$ cat src/rtl/frame_scheduler_pkg.sv
// Shared scene/state types for the display scene controller and its pixel path.
package frame_scheduler_pkg;

  localparam int RGB_W = 24;

  typedef enum logic [1:0] {
    SCN_START = 2'd0,
    SCN_GAME  = 2'd1,
    SCN_OVER  = 2'd2
  } scene_e;

  typedef enum logic [2:0] {
    S_START,
    S_GAME,
    S_OVER,
    S_FADE_OUT,
    S_FADE_IN
  } state_e;

  function automatic state_e steady_state(input scene_e sc);
    case (sc)
      SCN_GAME: return S_GAME;
      SCN_OVER: return S_OVER;
      default:  return S_START;
    endcase
  endfunction

endpackage

$ cat src/rtl/frame_scheduler_rgb_scaler.sv
// Combinational per-pixel brightness scaler: each 8-bit channel becomes (c * level) >> FADE_SHIFT.
module rgb_scaler
  import frame_scheduler_pkg::*;
#(
  parameter int FADE_SHIFT = 3
) (
  input  logic [RGB_W-1:0]    rgb_i,
  input  logic [FADE_SHIFT:0] level_i,
  output logic [RGB_W-1:0]    rgb_o
);

  localparam int PROD_W = 8 + FADE_SHIFT + 1;

  function automatic logic [7:0] scale_chan(input logic [7:0] c, input logic [FADE_SHIFT:0] lvl);
    logic [PROD_W-1:0] prod;
    prod = PROD_W'(c) * PROD_W'(lvl);
    return prod[FADE_SHIFT +: 8];
  endfunction

  assign rgb_o = {scale_chan(rgb_i[23:16], level_i),
                  scale_chan(rgb_i[15:8],  level_i),
                  scale_chan(rgb_i[7:0],   level_i)};

endmodule

$ cat src/rtl/frame_scheduler.sv
// Scene controller: picks the active full-screen source and sequences vsync-aligned fade transitions.
module frame_scheduler
  import frame_scheduler_pkg::*;
#(
  parameter int FADE_SHIFT  = 3,
  parameter int HOLD_FRAMES = 60
) (
  input  logic             i_clk,
  input  logic             i_rst,
  input  logic             i_vsync,
  input  logic             i_btn,
  input  logic             i_game_over,
  input  logic [RGB_W-1:0] i_rgb_start,
  input  logic [RGB_W-1:0] i_rgb_game,
  input  logic [RGB_W-1:0] i_rgb_over,
  output logic [RGB_W-1:0] o_rgb,
  output logic [1:0]       o_scene,
  output logic             o_game_en,
  output logic             o_busy
);

  localparam int HOLD_W = $clog2(HOLD_FRAMES + 1);
  localparam logic [HOLD_W-1:0]   HOLD_MAX = HOLD_W'(HOLD_FRAMES);
  localparam logic [FADE_SHIFT:0] LVL_FULL = {1'b1, {FADE_SHIFT{1'b0}}};

  state_e              state_q, state_d;
  scene_e              scene_q, scene_d;
  scene_e              target_q, target_d;
  logic [FADE_SHIFT:0] level_q, level_d;
  logic [HOLD_W-1:0]   hold_q, hold_d;
  logic [RGB_W-1:0]    rgb_q, rgb_sel, rgb_scaled;
  logic                game_en_q, busy_q;

  always_comb begin
    state_d  = state_q;
    scene_d  = scene_q;
    target_d = target_q;
    level_d  = level_q;
    hold_d   = hold_q;
    case (state_q)
      S_START: if (i_btn) begin
        state_d  = S_FADE_OUT;
        target_d = SCN_GAME;
      end
      S_GAME: if (i_game_over) begin
        state_d  = S_FADE_OUT;
        target_d = SCN_OVER;
      end
      S_OVER: begin
        if (i_btn && (hold_q >= HOLD_MAX)) begin
          state_d  = S_FADE_OUT;
          target_d = SCN_START;
        end else if (i_vsync && (hold_q < HOLD_MAX)) begin
          hold_d = hold_q + 1'b1;
        end
      end
      // The scene swaps only once the screen is fully black.
      S_FADE_OUT: if (i_vsync) begin
        if (level_q == '0) begin
          scene_d = target_q;
          state_d = S_FADE_IN;
        end else begin
          level_d = level_q - 1'b1;
        end
      end
      S_FADE_IN: if (i_vsync) begin
        if (level_q == LVL_FULL) begin
          state_d = steady_state(scene_q);
          hold_d  = '0;
        end else begin
          level_d = level_q + 1'b1;
        end
      end
      default: state_d = S_START;
    endcase
  end

  always_comb begin
    case (scene_q)
      SCN_GAME: rgb_sel = i_rgb_game;
      SCN_OVER: rgb_sel = i_rgb_over;
      default:  rgb_sel = i_rgb_start;
    endcase
  end

  rgb_scaler #(.FADE_SHIFT(FADE_SHIFT)) u_scaler (
    .rgb_i   (rgb_sel),
    .level_i (level_q),
    .rgb_o   (rgb_scaled)
  );

  always_ff @(posedge i_clk) begin
    if (i_rst) begin
      state_q   <= S_START;
      scene_q   <= SCN_START;
      target_q  <= SCN_START;
      level_q   <= LVL_FULL;
      hold_q    <= '0;
      rgb_q     <= '0;
      game_en_q <= 1'b0;
      busy_q    <= 1'b0;
    end else begin
      state_q   <= state_d;
      scene_q   <= scene_d;
      target_q  <= target_d;
      level_q   <= level_d;
      hold_q    <= hold_d;
      rgb_q     <= rgb_scaled;
      game_en_q <= (state_d == S_GAME);
      busy_q    <= (state_d == S_FADE_OUT) || (state_d == S_FADE_IN);
    end
  end

  assign o_rgb     = rgb_q;
  assign o_scene   = scene_q;
  assign o_game_en = game_en_q;
  assign o_busy    = busy_q;

endmodule

$ cat config.mk
export PLATFORM = ihp-sg13g2
export DESIGN_NAME = frame_scheduler
export DESIGN_NICKNAME = d
export VERILOG_FILES = /design/src/rtl/frame_scheduler_pkg.sv /design/src/rtl/frame_scheduler_rgb_scaler.sv /design/src/rtl/frame_scheduler.sv
export SDC_FILE = /design/constraint.sdc
export NUM_CORES = 1
export LEC_CHECK = 0
export BUFFER_PORTS_ARGS = -buffer_cell sg13g2_buf_2
export CAP_MARGIN = 20
export CORE_MARGIN = 25
export CORE_UTILIZATION = 59
export DETAILED_ROUTE_END_ITERATION = 10
export GPL_TIMING_DRIVEN = 0
export PLACE_DENSITY = 0.93
export SETUP_SLACK_MARGIN = 0.1
export SKIP_CTS_REPAIR_TIMING = 1
export SLEW_MARGIN = 20
export SYNTH_ARGS = -nofsm -noshare
export SYNTH_HDL_FRONTEND = slang
export SYNTH_SLANG_ARGS = --single-unit
$ cat constraint.sdc
create_clock -name i_clk -period 3.1 [get_ports i_clk]
set_input_delay 0.93 -clock i_clk [delete_from_list [all_inputs] [get_ports i_clk]]
set_output_delay 0.93 -clock i_clk [all_outputs]
set_load 0.005 [all_outputs]
# Word-level counts from Yosys, hierarchy flattened

Index checks and enable logic that the tools add are counted.
W data, S select, Z words.

Bits in registers: 43
Input port bits: 77
Output and inout bits: 28
Word-level logic and storage cells: 72

$add $sub $neg: 3
Multipliers: 3
Order comparisons: 2
Equal/unequal tests: 20
Mux-type cells: 24
Reductions and logical operators: 12

Operators by type and width:

| kind                  | number |
|---|---|
| $pmux W24 S2          | 1 |
| $mul A8 B4 Y11        | 3 |
| $mux W6               | 4 |
| $mux W3               | 7 |
| $ne A2 B2 Y1 const B  | 10 |
| $mux W4               | 4 |
| $pmux W3 S5           | 1 |
| $pmux W6 S2           | 1 |
| $reduce_and A5 Y1     | 2 |
| $eq A3 B2 Y1 const B  | 3 |
| $pmux W4 S2           | 1 |
| $add A6 B1 Y6 const B | 1 |
| $eq A3 B1 Y1 const B  | 2 |
| $eq A3 B3 Y1 const B  | 2 |
| $ge A6 B6 Y1 const B  | 1 |
| $lt A6 B6 Y1 const B  | 1 |
| $mux W2               | 3 |
| $pmux W2 S3           | 1 |
| $add A4 B1 Y4 const B | 1 |
| $eq A4 B4 Y1 const B  | 1 |
| $logic_not A4 Y1      | 1 |
| $pmux W2 S2           | 1 |
| $reduce_and A4 Y1     | 1 |
| $reduce_bool A2 Y1    | 2 |
| other kinds (8)       | 9 |

# Logic depth before layout (Yosys ltp)

Gate-level depths: netlist of run 1.

Depth in word-level cells: 7
Gate-level depth with buffers: 17
Mapped depth without buffers: 12

# Modules after synthesis

Synthesis of run 1 repeated with hierarchy kept, for this count alone.

Cell total of the unflattened synthesis: 837
Area, all modules: 10000.3 µm²

Modules (own cells, without submodules):

| module          | instances | cells an instance | area an instance (µm²) | seq. area each (µm²) |
|---|---|---|---|---|
| rgb_scaler      | 1         | 526               | 5248.6                 | 0.0 |
| frame_scheduler | 1         | 311               | 4751.8                 | 2106.5 |

# Worst setup path after synthesis of run 1

Ideal clock, no wire load.

Path kind: input -> register
Start: in i_rgb_start[18]
End: reg rgb_q[23], in the netlist o_rgb[23]
Setup time: 0.125 ns
Arrival time: 2.639 ns
Required time: 2.975 ns
Slack: 0.336 ns
Stages: 13
Path buffers: 1
Path through: mux2_2 a22oi_1 buf_4 a22oi_1 a221oi_1 xnor2_1 a221oi_1 a221oi_1 nor4_2 o21ai_1 a221oi_1 xnor2_1 nor2b_1

Word-level cells in the longest chain between the ends: 2

RTL lines:

| element              | line                             | source |
|---|---|---|
| start, declared      | frame_scheduler.sv:13            | `input logic [RGB_W-1:0] i_rgb_start,` |
| $pmux W24 S2         | frame_scheduler.sv:79            | `case (scene_q)` |
| $mul A8 B4 Y11       | frame_scheduler_rgb_scaler.sv:16 | `prod = PROD_W'(c) * PROD_W'(lvl);` |
| end signal, assigned | frame_scheduler.sv:108           | `rgb_q <= rgb_scaled;` |
| end, declared        | frame_scheduler.sv:31            | `logic [RGB_W-1:0] rgb_q, rgb_sel, rgb_scaled;` |

Every way passes these cells.
A chain may end at the register's enable or synchronous reset.

# Worst setup path in the final report of run 1

Start: in i_rgb_start[17]
End: reg rgb_q[23], in the netlist o_rgb[23]

The elaborated chain is that of the path after synthesis.

==> results.env, run 1 <==
ANTENNA-DIODE-COUNT=0
CTSROOTBUFFERMASTER='sg13g2_buf_4'
YS.WARNINGS.COUNT=1
CTS.SINKS=43
MAX-VDD-IR-DROP_V=0.003773
PLACE.DETAILED.HPWL_UM=20830
SYNTH-SEQ-CELLS=43
CLOCK_SKEW_NS=0.01493
MULTI_INPUT_AREA_UM2=7570
CP.ARRIVAL_NS=3.02
TIMING.MAX_CAP.VIOLATIONS=0
AREA_DELTA_SYNTH_FINAL_PCT=17.28
LEAKAGE_uW=0.3694
HOLD_WS_NS=0.3147
CELL_SEEN_MOST_OFTEN_AMONG_CRITICAL_PATH_STAGES='sg13g2_a221oi_1'
CLKLATENCYLATEPIN_NS=0.24
FIN_TNS_SETUP_NS=0
DRIVE_ABOVE_1_SHARE=0.1612
PORT_BUFFERS=103
TIMING.MAX_SLEW.REL_SLACK=0.8828
PLACED_AREA_UM2=11950
TRITONCTS.NUM_BUFFERS=9
DOMINANTREGCELLSYNTH='sg13g2_dfrbpq_1'
SETUP_VIOLS_FINAL=0
MIN_PERIOD_NS=2.915
DRC_VIOLATION_COUNT_AFTER_ROUTING=0
SYNTHTOPCELLSBYAREA='sg13g2_dfrbpq_1 (20%), sg13g2_mux2_1 (11%), sg13g2_xnor2_1 (10%)'
TIMING_WORST_SETUP_PATH_TYPE='in2reg'
SEQUENTIAL_TO_TOTAL_AREA_SHARE_FROM_YOSYS_STAT=0.2016
GRTUSAGETOTAL=0.09862
SEQUENTIAL_CELL_AREA_UM2=2107
PLACE_CONGESTION=0.5583
DESIGN.FINAL.NETS=1104
SYNTH.TOP_CELL.AREA_SHARE=0.2016
FINAL_CORE_UTILIZATION=0.7197
DEEPEST_CLOCK_PATH_BUFFER_COUNT=2
SYNTHDOMINANTAREACELLTYPE='sg13g2_dfrbpq_1'
CRIT_FAMILY='compound AO/OA/AOI/OAI gates'
DRV_FANOUT=0
CRITICAL_PATH_REQUIRED_NS=3.21
WL_PER_CELL_UM=24.54
LAYOUT_SETUP_WS_NS=0.1855
TIMING.CRITICAL_PATH.CELLS='buf_2 > mux2_1 > a22oi_1 > buf_4 > buf_2 > o21ai_1 > a221oi_1 > xnor2_1 > a221oi_1 > a221oi_1 > nor4_2 > o21ai_1 > a221oi_1 > xnor2_1 > nor2b_1'
TIGHTEST_SLEW_NS=0.2938
GRT_START_MAX_NET_PINS=9
NUM_VIAS=6495
NUMBER_OF_GLOBAL_ROUTE_VIAS_BEFORE_REPAIR=6122
DESIGN.DIE.AREA_UM2=33520
PIN_COUNT=105
STATUS='finished, final reports clean'
TYPE_OF_THE_MOST_CRITICAL_HOLD_PATH='reg2reg'
CP_MAX_STAGE_CELL='sg13g2_a221oi_1'
SYNTH_CELLS=828
SYN_AREA_UM2=10450
CORE_REGION_AREA_UM2=17030
FIN_AREA_UM2=12250
FINALHOLDVIOLCOUNT=0
CRITICAL_PATH.MAX_FANOUT=8
GRT_OVERFLOW=0
CRITICAL_PATH.N_BUFFERS_INVERTERS=3
GRT_ANTENNA_BEFORE_REPAIR=0
CHIPWIDTH_UM=183.1
ROWS=34
CLOCK_SLEW_SEEN_BY_THE_REGISTERS_OF_THE_WORST_SETUP_AND_HOLD_PATHS_NS=0.06
CRITPATHMAXSTAGEDELAY_NS=0.24
DIE_Y_UM=183.1
POWER.DENSITY_CELL_AREA_nW_PER_UM2=122.3
CTSHTREEMAXLEVEL=3
FIRST_ITER_VIOLATIONS=605
REPORT.FINAL.SLEW_VIOL_COUNT=0
TAPCELL.INSERTED=0
WORSTSETUPSTARTPOINTTYPE='primary input'
CTS_TREE='built'
YOSYS.CELL_COUNT.TOP_TYPE='sg13g2_nand2_1'
WORST_SETUP_PATH_END_KIND='register'
SETUP_REPAIR_AFTER_GLOBAL_ROUTING_MISSED_ITS_MARGIN='false'
START_UTIL=0.6137
POST-PLACE-WS_NS=-0.3621
NFILLCELLS=841
GRT_FIRST_PASS_WIRELENGTH_UM=39110
NETLIST-CELL-TYPE-COUNT=35
ROUTE.ANTENNA.REMAINING_NETS=0
POST_SYNTH_MOST_FREQUENT_CELLS='sg13g2_nand2_1 (102), sg13g2_nor2_1 (77), sg13g2_xnor2_1 (72), sg13g2_mux2_1 (66), sg13g2_a21oi_1 (59)'
SYN-MEAN-INSTANCE-AREA_UM2=12.62
DRT-VIAS-PER-INSTANCE=6.306
DETAIL_ROUTE.WIRELENGTH_UM=25270
MAX_FREQ_MHz=343.1
DRTPASS1ITERATIONS=4
POST-ROUTE-PERIOD-UTIL=0.9402
[per-stage QoR]
stage	instances	total power (uW)
2_1_floorplan	870	1097
3_3_place_gp	973	1203
3_5_place_dp	1009	1228
4_1_cts	1023	1491
5_1_grt	1030	1564
6_report	1030	1499
[worst paths after layout]
check | from | to | slack, ns | depth (start not counted)
max | i_rgb_start[17] | o_rgb[23] | 0.19 | 15
min | hold_q[5] | hold_q[5] | 0.31 | 2
max reg2reg | o_scene[0] | o_rgb[23] | 0.27 | 16
min reg2reg | hold_q[5] | hold_q[5] | 0.31 | 2
[where the power goes]
part | internal [uW] | total (uW) | switching [uW]
Sequential | 798 | 807 | 8.61
Combinational | 186 | 424 | 237
Clock | 112 | 268 | 156
[cell type report]
class | count | share of cell area
inverters | 21 | 0.009328
clock buffers | 9 | 0.01066
tie cells | 43 | 0.02547
multi-input cells | 696 | 0.6177
plain buffers | 67 | 0.05715
clock inverters | 5 | 0.002221
flip-flops and latches | 43 | 0.1719
repair buffers | 146 | 0.1056
[layer usage]
layer / up-vias / GRT usage / routed length [um]
Metal5: - / 0 / 14
Metal4: 4 / 0.002665 / 1614
Metal3: 320 / 0.1552 / 11070
Metal2: 2916 / 0.2469 / 12580
Metal1: 3255 / - / -
[state kept, by name, summed over array words and instances (netlist names)]
| signal | count |
|---|---|
| o_rgb | 24 |
| o_busy | 1 |
| hold_q | 6 |
| level_q | 4 |
| o_scene | 2 |
| o_game_en | 1 |
| state_q | 3 |
| target_q | 2 |
[worst reg2reg max path, stage delays in order (launching register included)]
cell and delay (ns):
sg13g2_dfrbpq_1 0.23, sg13g2_buf_16 0.10, sg13g2_buf_4 0.13, sg13g2_buf_16 0.09
sg13g2_buf_4 0.13, sg13g2_mux2_1 0.23, sg13g2_a22oi_1 0.19, sg13g2_xor2_1 0.20
sg13g2_xor2_1 0.18, sg13g2_xnor2_1 0.10, sg13g2_a221oi_1 0.24, sg13g2_a221oi_1 0.10
sg13g2_nor4_2 0.17, sg13g2_o21ai_1 0.17, sg13g2_a221oi_1 0.18, sg13g2_xnor2_1 0.14
sg13g2_nor2b_1 0.13
[layout by cell type (no fill, tap or decap), drive strengths merged]
master	count
a21o	22
a21oi	61
a221oi	12
a22oi	39
and2	27
and3	5
and4	2
buf	222
dfrbpq	43
inv	26
mux2	69
nand2	102
nand2b	14
nand3	30
nand3b	6
nand4	19
nor2	77
nor2b	23
nor3	13
nor4	10
o21ai	51
or2	11
or3	4
or4	4
tiehi	43
xnor2	72
xor2	23
[cell families after synthesis]
logic type      after synthesis  synth area share
other cells                   1         0.0006947
compound gates              185            0.1822
simple gates                347            0.2853
flops                        43            0.2016
buf+inv                      88           0.07780
mux                          69            0.1204
xor+xnor                     95            0.1320
Power figures use the tool's default switching activity.
==> run 2, diff against run 1 <==
==> constraint.sdc (replaced) <==
create_clock -name i_clk -period 3.1 [get_ports i_clk]
set_input_delay 0.155 -clock i_clk [delete_from_list [all_inputs] [get_ports i_clk]]
set_output_delay 0.155 -clock i_clk [all_outputs]
set_load 0.005 [all_outputs]
==> run 2 against run 1 <==
Net effect: clock-buffer cell count is the same; worst hold slack lost 0.24 ns; highest routed layer unchanged; wire length grew 0.42%; via count grew 0.20%.
==> results.env, run 2 (synthesized netlist as in run 1, its figures left out) <==
CLKLATENCYLATEPIN_NS=0.24  # about the same
POST-PLACE-WS_NS=-0.3621  # unchanged
DESIGN.DIE.AREA_UM2=33520  # unchanged
PLACE_CONGESTION=0.5583  # unchanged
CP.ARRIVAL_NS=2.98  # -0.04 ns
CRITICAL_PATH_REQUIRED_NS=3.21  # about the same
CORE_REGION_AREA_UM2=17030  # unchanged
FIRST_ITER_VIOLATIONS=532  # -12%
PIN_COUNT=105  # unchanged
STATUS='finished, final reports clean'
DESIGN.FINAL.NETS=1108  # +0.36%
REPORT.FINAL.SLEW_VIOL_COUNT=0  # unchanged
CTSROOTBUFFERMASTER='sg13g2_buf_4'
WORSTSETUPSTARTPOINTTYPE='register'
START_UTIL=0.6137  # unchanged
NUMBER_OF_CELLS_AFTER_DETAILED_PLACEMENT=1009  # unchanged
TYPE_OF_THE_MOST_CRITICAL_HOLD_PATH='in2reg'
DRIVE_ABOVE_1_SHARE=0.1576  # -0.003525
FINALHOLDVIOLCOUNT=0  # unchanged
LEAKAGE_uW=0.3689  # -0.15%
DETAIL_ROUTE.WIRELENGTH_UM=25380  # +0.42%
FINAL_CELL_MIX='sg13g2_buf_2 (122), sg13g2_nand2_1 (101), sg13g2_buf_1 (78)'
CELL_SEEN_MOST_OFTEN_AMONG_CRITICAL_PATH_STAGES='sg13g2_a221oi_1'
TIMING.MAX_CAP.VIOLATIONS=0  # unchanged
DEEPEST_CLOCK_PATH_BUFFER_COUNT=2  # unchanged
MIN_PERIOD_NS=2.869  # -0.04503 ns
CLOCK_SKEW_NS=0.01518  # +0.0002526 ns
MAX-VDD-IR-DROP_V=0.003771  # about the same
TIMING.CRITICAL_PATH.CELLS='buf_16 > buf_4 > buf_16 > buf_4 > mux2_2 > a22oi_1 > buf_4 > o21ai_1 > a221oi_1 > xnor2_1 > a221oi_1 > a221oi_1 > nor4_2 > o21ai_1 > a221oi_1 > xnor2_1 > nor2b_1'
CHIPWIDTH_UM=183.1  # unchanged
AREA_DELTA_SYNTH_FINAL_PCT=17.57
CRITPATHMAXSTAGEDELAY_NS=0.25  # about the same
CTS_TREE='built'
WL_PER_CELL_UM=24.54  # about the same
DIE_Y_UM=183.1  # unchanged
TAPCELL.INSERTED=0  # unchanged
CP_MAX_STAGE_CELL='sg13g2_a221oi_1'
WORST_SETUP_PATH_END_KIND='register'
TIGHTEST_SLEW_NS=0.2737  # -0.02015 ns
HOLD_WS_NS=0.07927  # -0.2354 ns
PLACE.DETAILED.HPWL_UM=20830  # unchanged
ROWS=34  # unchanged
MAX_FREQ_MHz=348.5  # +1.6%
GRT_ANTENNA_BEFORE_REPAIR=0  # unchanged
ROUTE.ANTENNA.REMAINING_NETS=0  # unchanged
DRC_VIOLATION_COUNT_AFTER_ROUTING=0  # unchanged
GRT_FIRST_PASS_WIRELENGTH_UM=39110  # unchanged
PORT_BUFFERS=103  # unchanged
LAYOUT_SETUP_WS_NS=0.2305  # +0.04503 ns
CRIT_FAMILY='compound AO/OA/AOI/OAI gates'
TRITONCTS.NUM_BUFFERS=9  # unchanged
DRV_FANOUT=0  # unchanged
NFILLCELLS=834  # -0.83%
DRT-VIAS-PER-INSTANCE=6.294  # -0.19%
GRT_START_MAX_NET_PINS=9  # unchanged
CTSHTREEMAXLEVEL=3  # unchanged
DRTPASS1ITERATIONS=5  # +1
GRTUSAGETOTAL=0.09862  # unchanged
CRITICAL_PATH.N_BUFFERS_INVERTERS=5  # +2
CTS.SINKS=43  # unchanged
CRITICAL_PATH.MAX_FANOUT=8  # unchanged
SETUP_VIOLS_FINAL=0  # unchanged
TIMING.MAX_SLEW.REL_SLACK=0.8909  # +0.008036
NUM_VIAS=6508  # +0.20%
NUMBER_OF_GLOBAL_ROUTE_VIAS_BEFORE_REPAIR=6122  # unchanged
LARGEST_REGISTER_FF_COUNT=24  # unchanged
MOST_COMMON_CELL_AFTER_LAYOUT_FILL_AND_TAPS_ASIDE='sg13g2_buf_2'
GRT_OVERFLOW=0  # unchanged
TIMING_WORST_SETUP_PATH_TYPE='reg2reg'
POWER.DENSITY_CELL_AREA_nW_PER_UM2=122.1  # -0.17%
POST-ROUTE-PERIOD-UTIL=0.9256  # -0.01453
CLOCK_SLEW_SEEN_BY_THE_REGISTERS_OF_THE_WORST_SETUP_AND_HOLD_PATHS_NS=0.06  # about the same
LAYOUT.CELLS.NON_FILLER=1034  # +0.39%
SETUP_REPAIR_AFTER_GLOBAL_ROUTING_MISSED_ITS_MARGIN='true'
ANTENNA-DIODE-COUNT=0  # unchanged
[run 2: changes by cell type in the layout (fill, tap and decap cells not counted)]
cell and change:
sg13g2_buf_2 -4, sg13g2_buf_4 +2, sg13g2_buf_1 +6, sg13g2_a21oi_2 +1
sg13g2_a21oi_1 -1, sg13g2_nand2_1 +1, sg13g2_nor3_1 +1, sg13g2_nor3_2 -1
sg13g2_nand2_2 -1
[run 2: worst paths after layout]
check | start | cells after the start | slack (ns) | end
worst max register to register | o_scene[0] | 17 | 0.23 | o_rgb[23]
worst min register to register | target_q[1] | 2 | 0.31 | target_q[1]
worst min-delay path | i_rst | 2 | 0.08 | state_q[2]
worst max-delay path | o_scene[0] | 17 | 0.23 | o_rgb[23]
[run 2: layout make-up]
| type | instances | area [um2] | share of cell area |
|---|---|---|---|
| multi-input combinational | 696 | 7564 | 0.6157 |
| sequential | 43 | 2107 | 0.1715 |
| timing repair buffer | 150 | 1330 | 0.1083 |
| buffer | 67 | 700.4 | 0.05701 |
| tie | 43 | 312.1 | 0.02540 |
| clock buffer | 9 | 130.6 | 0.01063 |
| inverter | 21 | 114.3 | 0.009304 |
| clock inverter | 5 | 27.22 | 0.002215 |
[run 2: power by group]
| part | switching, uW | internal (uW) |
|---|---|---|
| Sequential | 8.60 | 798 |
| Clock | 155 | 112 |
| Combinational | 239 | 187 |
| Total | 402 | 1100 |
[run 2: per-layer routing]
layer / up-vias / wire, um / global-route usage
Metal5: - / 3 / 0
Metal4: 2 / 1727 / 0.002665
Metal3: 322 / 11120 / 0.1552
Metal2: 2919 / 12530 / 0.2469
Metal1: 3265 / - / -
[run 2: per-stage QoR]
stage | utilization | total power [uW] | cell area [um2] | setup TNS [ns]
4_1_cts | 0.7111 | 1491 | 12110 | -1.711
3_5_place_dp | 0.7018 | 1228 | 11950 | -1.366
2_1_floorplan | - | 1097 | 10750 | 0
5_1_grt | 0.7215 | 1566 | 12290 | 0
3_3_place_gp | 0.6865 | 1203 | 11690 | 0
6_report | 0.7215 | 1500 | 12290 | 0
==> run 3, diff against run 2 <==
ABC_AREA = 1   (was default)
PLACE_DENSITY = 0.94   (was 0.93)
==> run 3 against run 2 <==
Net effect: combinational power shrank 17%; sequential power hardly changed; die area decreased by 11%; first-iteration DRC count decreased by 28%; register-to-register slack improved by 0.16 ns; wire length fell by 17%; non-clock buffer count fell by 64; flip-flop and latch count is the same; global-route usage shrank 0.41 points; clock skew shrank 0.0030 ns.
==> results.env, run 3 <==
STATUS='finished, final reports clean'
POWER.DENSITY_CELL_AREA_nW_PER_UM2=134.2  # +9.9%
LEAKAGE_uW=0.3180  # -14%
HOLD_PATH.STARTPOINT='i_rst'
CRITICAL_PATH_REQUIRED_NS=3.21  # about the same
WL_PER_CELL_UM=21.09  # -14%
LAYOUT_SETUP_WS_NS=0.3871  # +0.1566 ns
CHIPWIDTH_UM=173.2  # -5.4%
PLACE.DETAILED.HPWL_UM=17480  # -16%
NETLIST-CELL-TYPE-COUNT=29  # -17%
TYPE_OF_THE_MOST_CRITICAL_HOLD_PATH='in2reg'
CRIT_FAMILY='XOR/XNOR gates'
CTS.SINKS=43  # unchanged
FINALHOLDVIOLCOUNT=0  # unchanged
CP.ARRIVAL_NS=2.82  # -0.16 ns
TIMING.MAX_CAP.VIOLATIONS=0  # unchanged
REPORT.FINAL.SLEW_VIOL_COUNT=0  # unchanged
CLKPWRFRAC=0.180  # +0.002
DRC_VIOLATION_COUNT_AFTER_ROUTING=0  # unchanged
DRTPASS1ITERATIONS=4  # -1
DOMINANTREGCELLSYNTH='sg13g2_dfrbpq_1'
WORST_R2R_STARTPOINT='o_scene[0]'
SEQUENTIALPOWERSHARE=0.571  # +0.033
TIMING.REG2REG.WORST_PATH_DEPTH=22  # +5
GRT_OVERFLOW=0  # unchanged
GRT_ANTENNA_BEFORE_REPAIR=0  # unchanged
FINAL_CELL_MIX='sg13g2_nand2_1 (162), sg13g2_buf_2 (115), sg13g2_nor2_1 (106)'
NUM_VIAS=5555  # -15%
CRITICAL_PATH.N_BUFFERS_INVERTERS=5  # unchanged
POST-ROUTE-PERIOD-UTIL=0.8751  # -0.05053
SETUP_VIOLS_FINAL=0  # unchanged
AREA_DELTA_SYNTH_FINAL_PCT=17.83
CP_MAX_STAGE_CELL='sg13g2_dfrbpq_1'
PLACE_CONGESTION=0.5786  # +3.6%
HOLD-PATH-ENDPOINT='state_q[2]'
START_UTIL=0.6048  # -0.008925
CRITPATHMAXSTAGEDELAY_NS=0.26  # about the same
POST-PLACE-WS_NS=0.2438  # +0.6059 ns
NET-SWITCHING-POWER_uW=349.1  # -13%
SYNTHDOMINANTAREACELLTYPE='sg13g2_dfrbpq_1'
TIGHTEST_SLEW_NS=0.3246  # +0.05100 ns
P_SW_FRAC=0.2466  # -0.02133
DESIGN.FINAL.NETS=1076  # -2.9%
ANTENNA-DIODE-COUNT=0  # unchanged
GRT_FIRST_PASS_WIRELENGTH_UM=33710  # -14%
DEEPEST_CLOCK_PATH_BUFFER_COUNT=2  # unchanged
SYNTH-SEQ-CELLS=43  # unchanged
CORE_REGION_AREA_UM2=14810  # -13%
CLOCK_SKEW_NS=0.01219  # -0.002994 ns
PIN_COUNT=105  # unchanged
PORT_BUFFERS=103  # unchanged
R2R_SLACK_NS=0.39  # +0.16 ns
CELL_INT_POWER_uW=1066  # -2.9%
MOST_COMMON_CELL_AFTER_LAYOUT_FILL_AND_TAPS_ASIDE='sg13g2_nand2_1'
DESIGN.DIE.AREA_UM2=29990  # -11%
ROUTE.ANTENNA.REMAINING_NETS=0  # unchanged
SYNTHTOPCELLSBYAREA='sg13g2_dfrbpq_1 (24%), sg13g2_nand2_1 (13%), sg13g2_nor2_1 (8.6%)'
MAX-VDD-IR-DROP_V=0.002659  # -29%
SYNTH.TOP_CELL.AREA_SHARE=0.2353  # +0.03364
NFILLCELLS=782  # -6.2%
SETUP_REPAIR_AFTER_GLOBAL_ROUTING_MISSED_ITS_MARGIN='false'
CLKLATENCYLATEPIN_NS=0.24  # about the same
HOLD_WS_NS=0.09204  # +0.01277 ns
SYN-MEAN-INSTANCE-AREA_UM2=10.96  # -13%
POST_SYNTH_MOST_FREQUENT_CELLS='sg13g2_nand2_1 (162), sg13g2_nor2_1 (106), sg13g2_inv_1 (82), sg13g2_nor2b_1 (75), sg13g2_nand2_2 (51)'
DR_WL_METAL3_UM=9095  # -18%
DETAIL_ROUTE.WIRELENGTH_UM=21130  # -17%
HOLD_PATH_DEPTH=2  # unchanged
MIN_PERIOD_NS=2.713  # -0.1566 ns
YS.WARNINGS.COUNT=1  # unchanged
SEQUENTIAL_TO_TOTAL_AREA_SHARE_FROM_YOSYS_STAT=0.2353  # +0.03364
GRTUSAGETOTAL=0.09449  # -0.004127
DIE_Y_UM=173.2  # -5.4%
WL_METAL2_UM=10620  # -15%
CRITICAL_REGISTER_TO_REGISTER_PATH_ENDPOINT='o_rgb[15]'
CRITICAL_PATH.MAX_FANOUT=8  # unchanged
GRT_START_MAX_NET_PINS=9  # unchanged
CTSROOTBUFFERMASTER='sg13g2_buf_4'
FINAL_CORE_UTILIZATION=0.7126  # -0.008924
FIRST_ITER_VIOLATIONS=381  # -28%
MAX_FREQ_MHz=368.6  # +5.8%
DRT-VIAS-PER-INSTANCE=5.544  # -12%
TRITONCTS.NUM_BUFFERS=9  # unchanged
TIMING_WORST_SETUP_PATH_TYPE='reg2reg'
TIMING.MAX_SLEW.REL_SLACK=0.8705  # -0.02034
POWER.TOTAL_uW=1415  # -5.6%
DETAILROUTE.WIRELENGTH.METAL4_UM=1380  # -20%
TIMING.CRITICAL_PATH.CELLS='inv_2 > nor2_2 > buf_4 > buf_2 > buf_4 > buf_2 > a22oi_1 > nor2b_1 > nor2_2 > xor2_1 > xor2_1 > xor2_1 > xor2_1 > xor2_1 > nand2_2 > nand2_2 > nand2_2 > nand2_2 > nand2_2 > nand3_1 > nand2_1 > nor2b_1'
TAPCELL.INSERTED=0  # unchanged
YOSYS.CELL_COUNT.TOP_TYPE='sg13g2_nand2_1'
ROWS=32  # -5.9%
NUMBER_OF_GLOBAL_ROUTE_VIAS_BEFORE_REPAIR=5369  # -12%
POWER.COMBINATIONAL.FRACTION=0.249  # -0.035
CLOCK_SLEW_SEEN_BY_THE_REGISTERS_OF_THE_WORST_SETUP_AND_HOLD_PATHS_NS=0.05  # about the same
DRV_FANOUT=0  # unchanged
WORST_SETUP_PATH_END_KIND='register'
WORSTSETUPSTARTPOINTTYPE='register'
LARGEST_REGISTER_FF_COUNT=24  # unchanged
SYNTH_CELLS=817  # -1.3%
DRIVE_ABOVE_1_SHARE=0.1986  # +0.04096
CTS_TREE='built'
SYN_AREA_UM2=8954  # -14%
FIN_TNS_SETUP_NS=0  # unchanged
CTSHTREEMAXLEVEL=3  # unchanged
-- run 3: cell count changes in the layout (fill, tap and decap cells not counted), sizes merged, moves of 17 or more --
cell / delta
a21oi: -28
nand4: -17
mux2: -69
nor2: +40
a22oi: -28
nor2b: +53
xnor2: -48
nand2: +111
buf: -64
inv: +64
-- run 3: final cells by class --
class / instances / area [um2] / area share
Buffer: 24 / 254.0 / 0.02408
Clock buffer: 9 / 130.6 / 0.01238
Clock inverter: 5 / 27.22 / 0.002580
Inverter: 85 / 468.1 / 0.04437
Multi-Input combinational cell: 664 / 6118 / 0.5799
Sequential cell: 43 / 2107 / 0.1997
Tie cell: 43 / 312.1 / 0.02958
Timing Repair Buffer: 129 / 1134 / 0.1075
-- run 3: worst max-delay path by stage --
stage | cells past startpoint | slack, ns | from | to
finish | 22 | 0.39 | o_scene[0] | o_rgb[15]
global route | 22 | 0.18 | o_scene[0] | o_rgb[7]
CTS | 22 | 0.20 | o_scene[1] | o_rgb[7]
detailed placement | 24 | 0.24 | o_scene[1] | o_rgb[7]
global placement | 19 | 0.71 | o_scene[1] | o_rgb[23]
floorplan | 20 | 1.03 | o_scene[1] | o_rgb[7]
-- run 3: cells by family after synthesis --
group	synth area share
simple gates	0.4709
buf+inv	0.08065
compound gates	0.1151
xor+xnor	0.09727
flops	0.2353
other cells	0.0008106
-- run 3: power by group through the flow --
| stage | clock network [uW] | logic, uW | registers [uW] |
|---|---|---|---|
| after floorplan | 0 | 234 | 820 |
| after global placement | 0 | 328 | 818 |
| after detailed placement | 0 | 344 | 819 |
| after CTS | 263 | 347 | 809 |
| after global routing | 285 | 394 | 810 |
| final | 255 | 352 | 809 |
-- run 3: routing by layer --
layer | up-vias | part of all wire | global-route usage
Metal5 | - | 0.0016 | 0
Metal3 | 221 | 0.43 | 0.1458
Metal2 | 2393 | 0.50 | 0.2395
Metal4 | 8 | 0.065 | 0.003357
Metal1 | 2933 | - | -
-- run 3: worst register-to-register path: stages, from the launching register on --
cell	delay [ns]
sg13g2_dfrbpq_1	0.26
sg13g2_inv_2	0.07
sg13g2_nor2_2	0.06
sg13g2_buf_4	0.11
sg13g2_buf_2	0.15
sg13g2_buf_4	0.14
sg13g2_buf_2	0.14
sg13g2_a22oi_1	0.08
sg13g2_nor2b_1	0.13
sg13g2_nor2_2	0.13
sg13g2_xor2_1	0.17
sg13g2_xor2_1	0.17
sg13g2_xor2_1	0.17
sg13g2_xor2_1	0.16
sg13g2_xor2_1	0.19
sg13g2_nand2_2	0.09
sg13g2_nand2_2	0.05
sg13g2_nand2_2	0.06
sg13g2_nand2_2	0.05
sg13g2_nand2_2	0.06
sg13g2_nand3_1	0.04
sg13g2_nand2_1	0.06
sg13g2_nor2b_1	0.05
-- run 3: per-stage QoR --
| step | instance area, um2 | instances |
|---|---|---|
| 3_3_place_gp | 10190 | 962 |
| 6_report | 10550 | 1002 |
| 3_5_place_dp | 10350 | 984 |
| 5_1_grt | 10550 | 1002 |
| 2_1_floorplan | 9259 | 859 |
| 4_1_cts | 10510 | 998 |
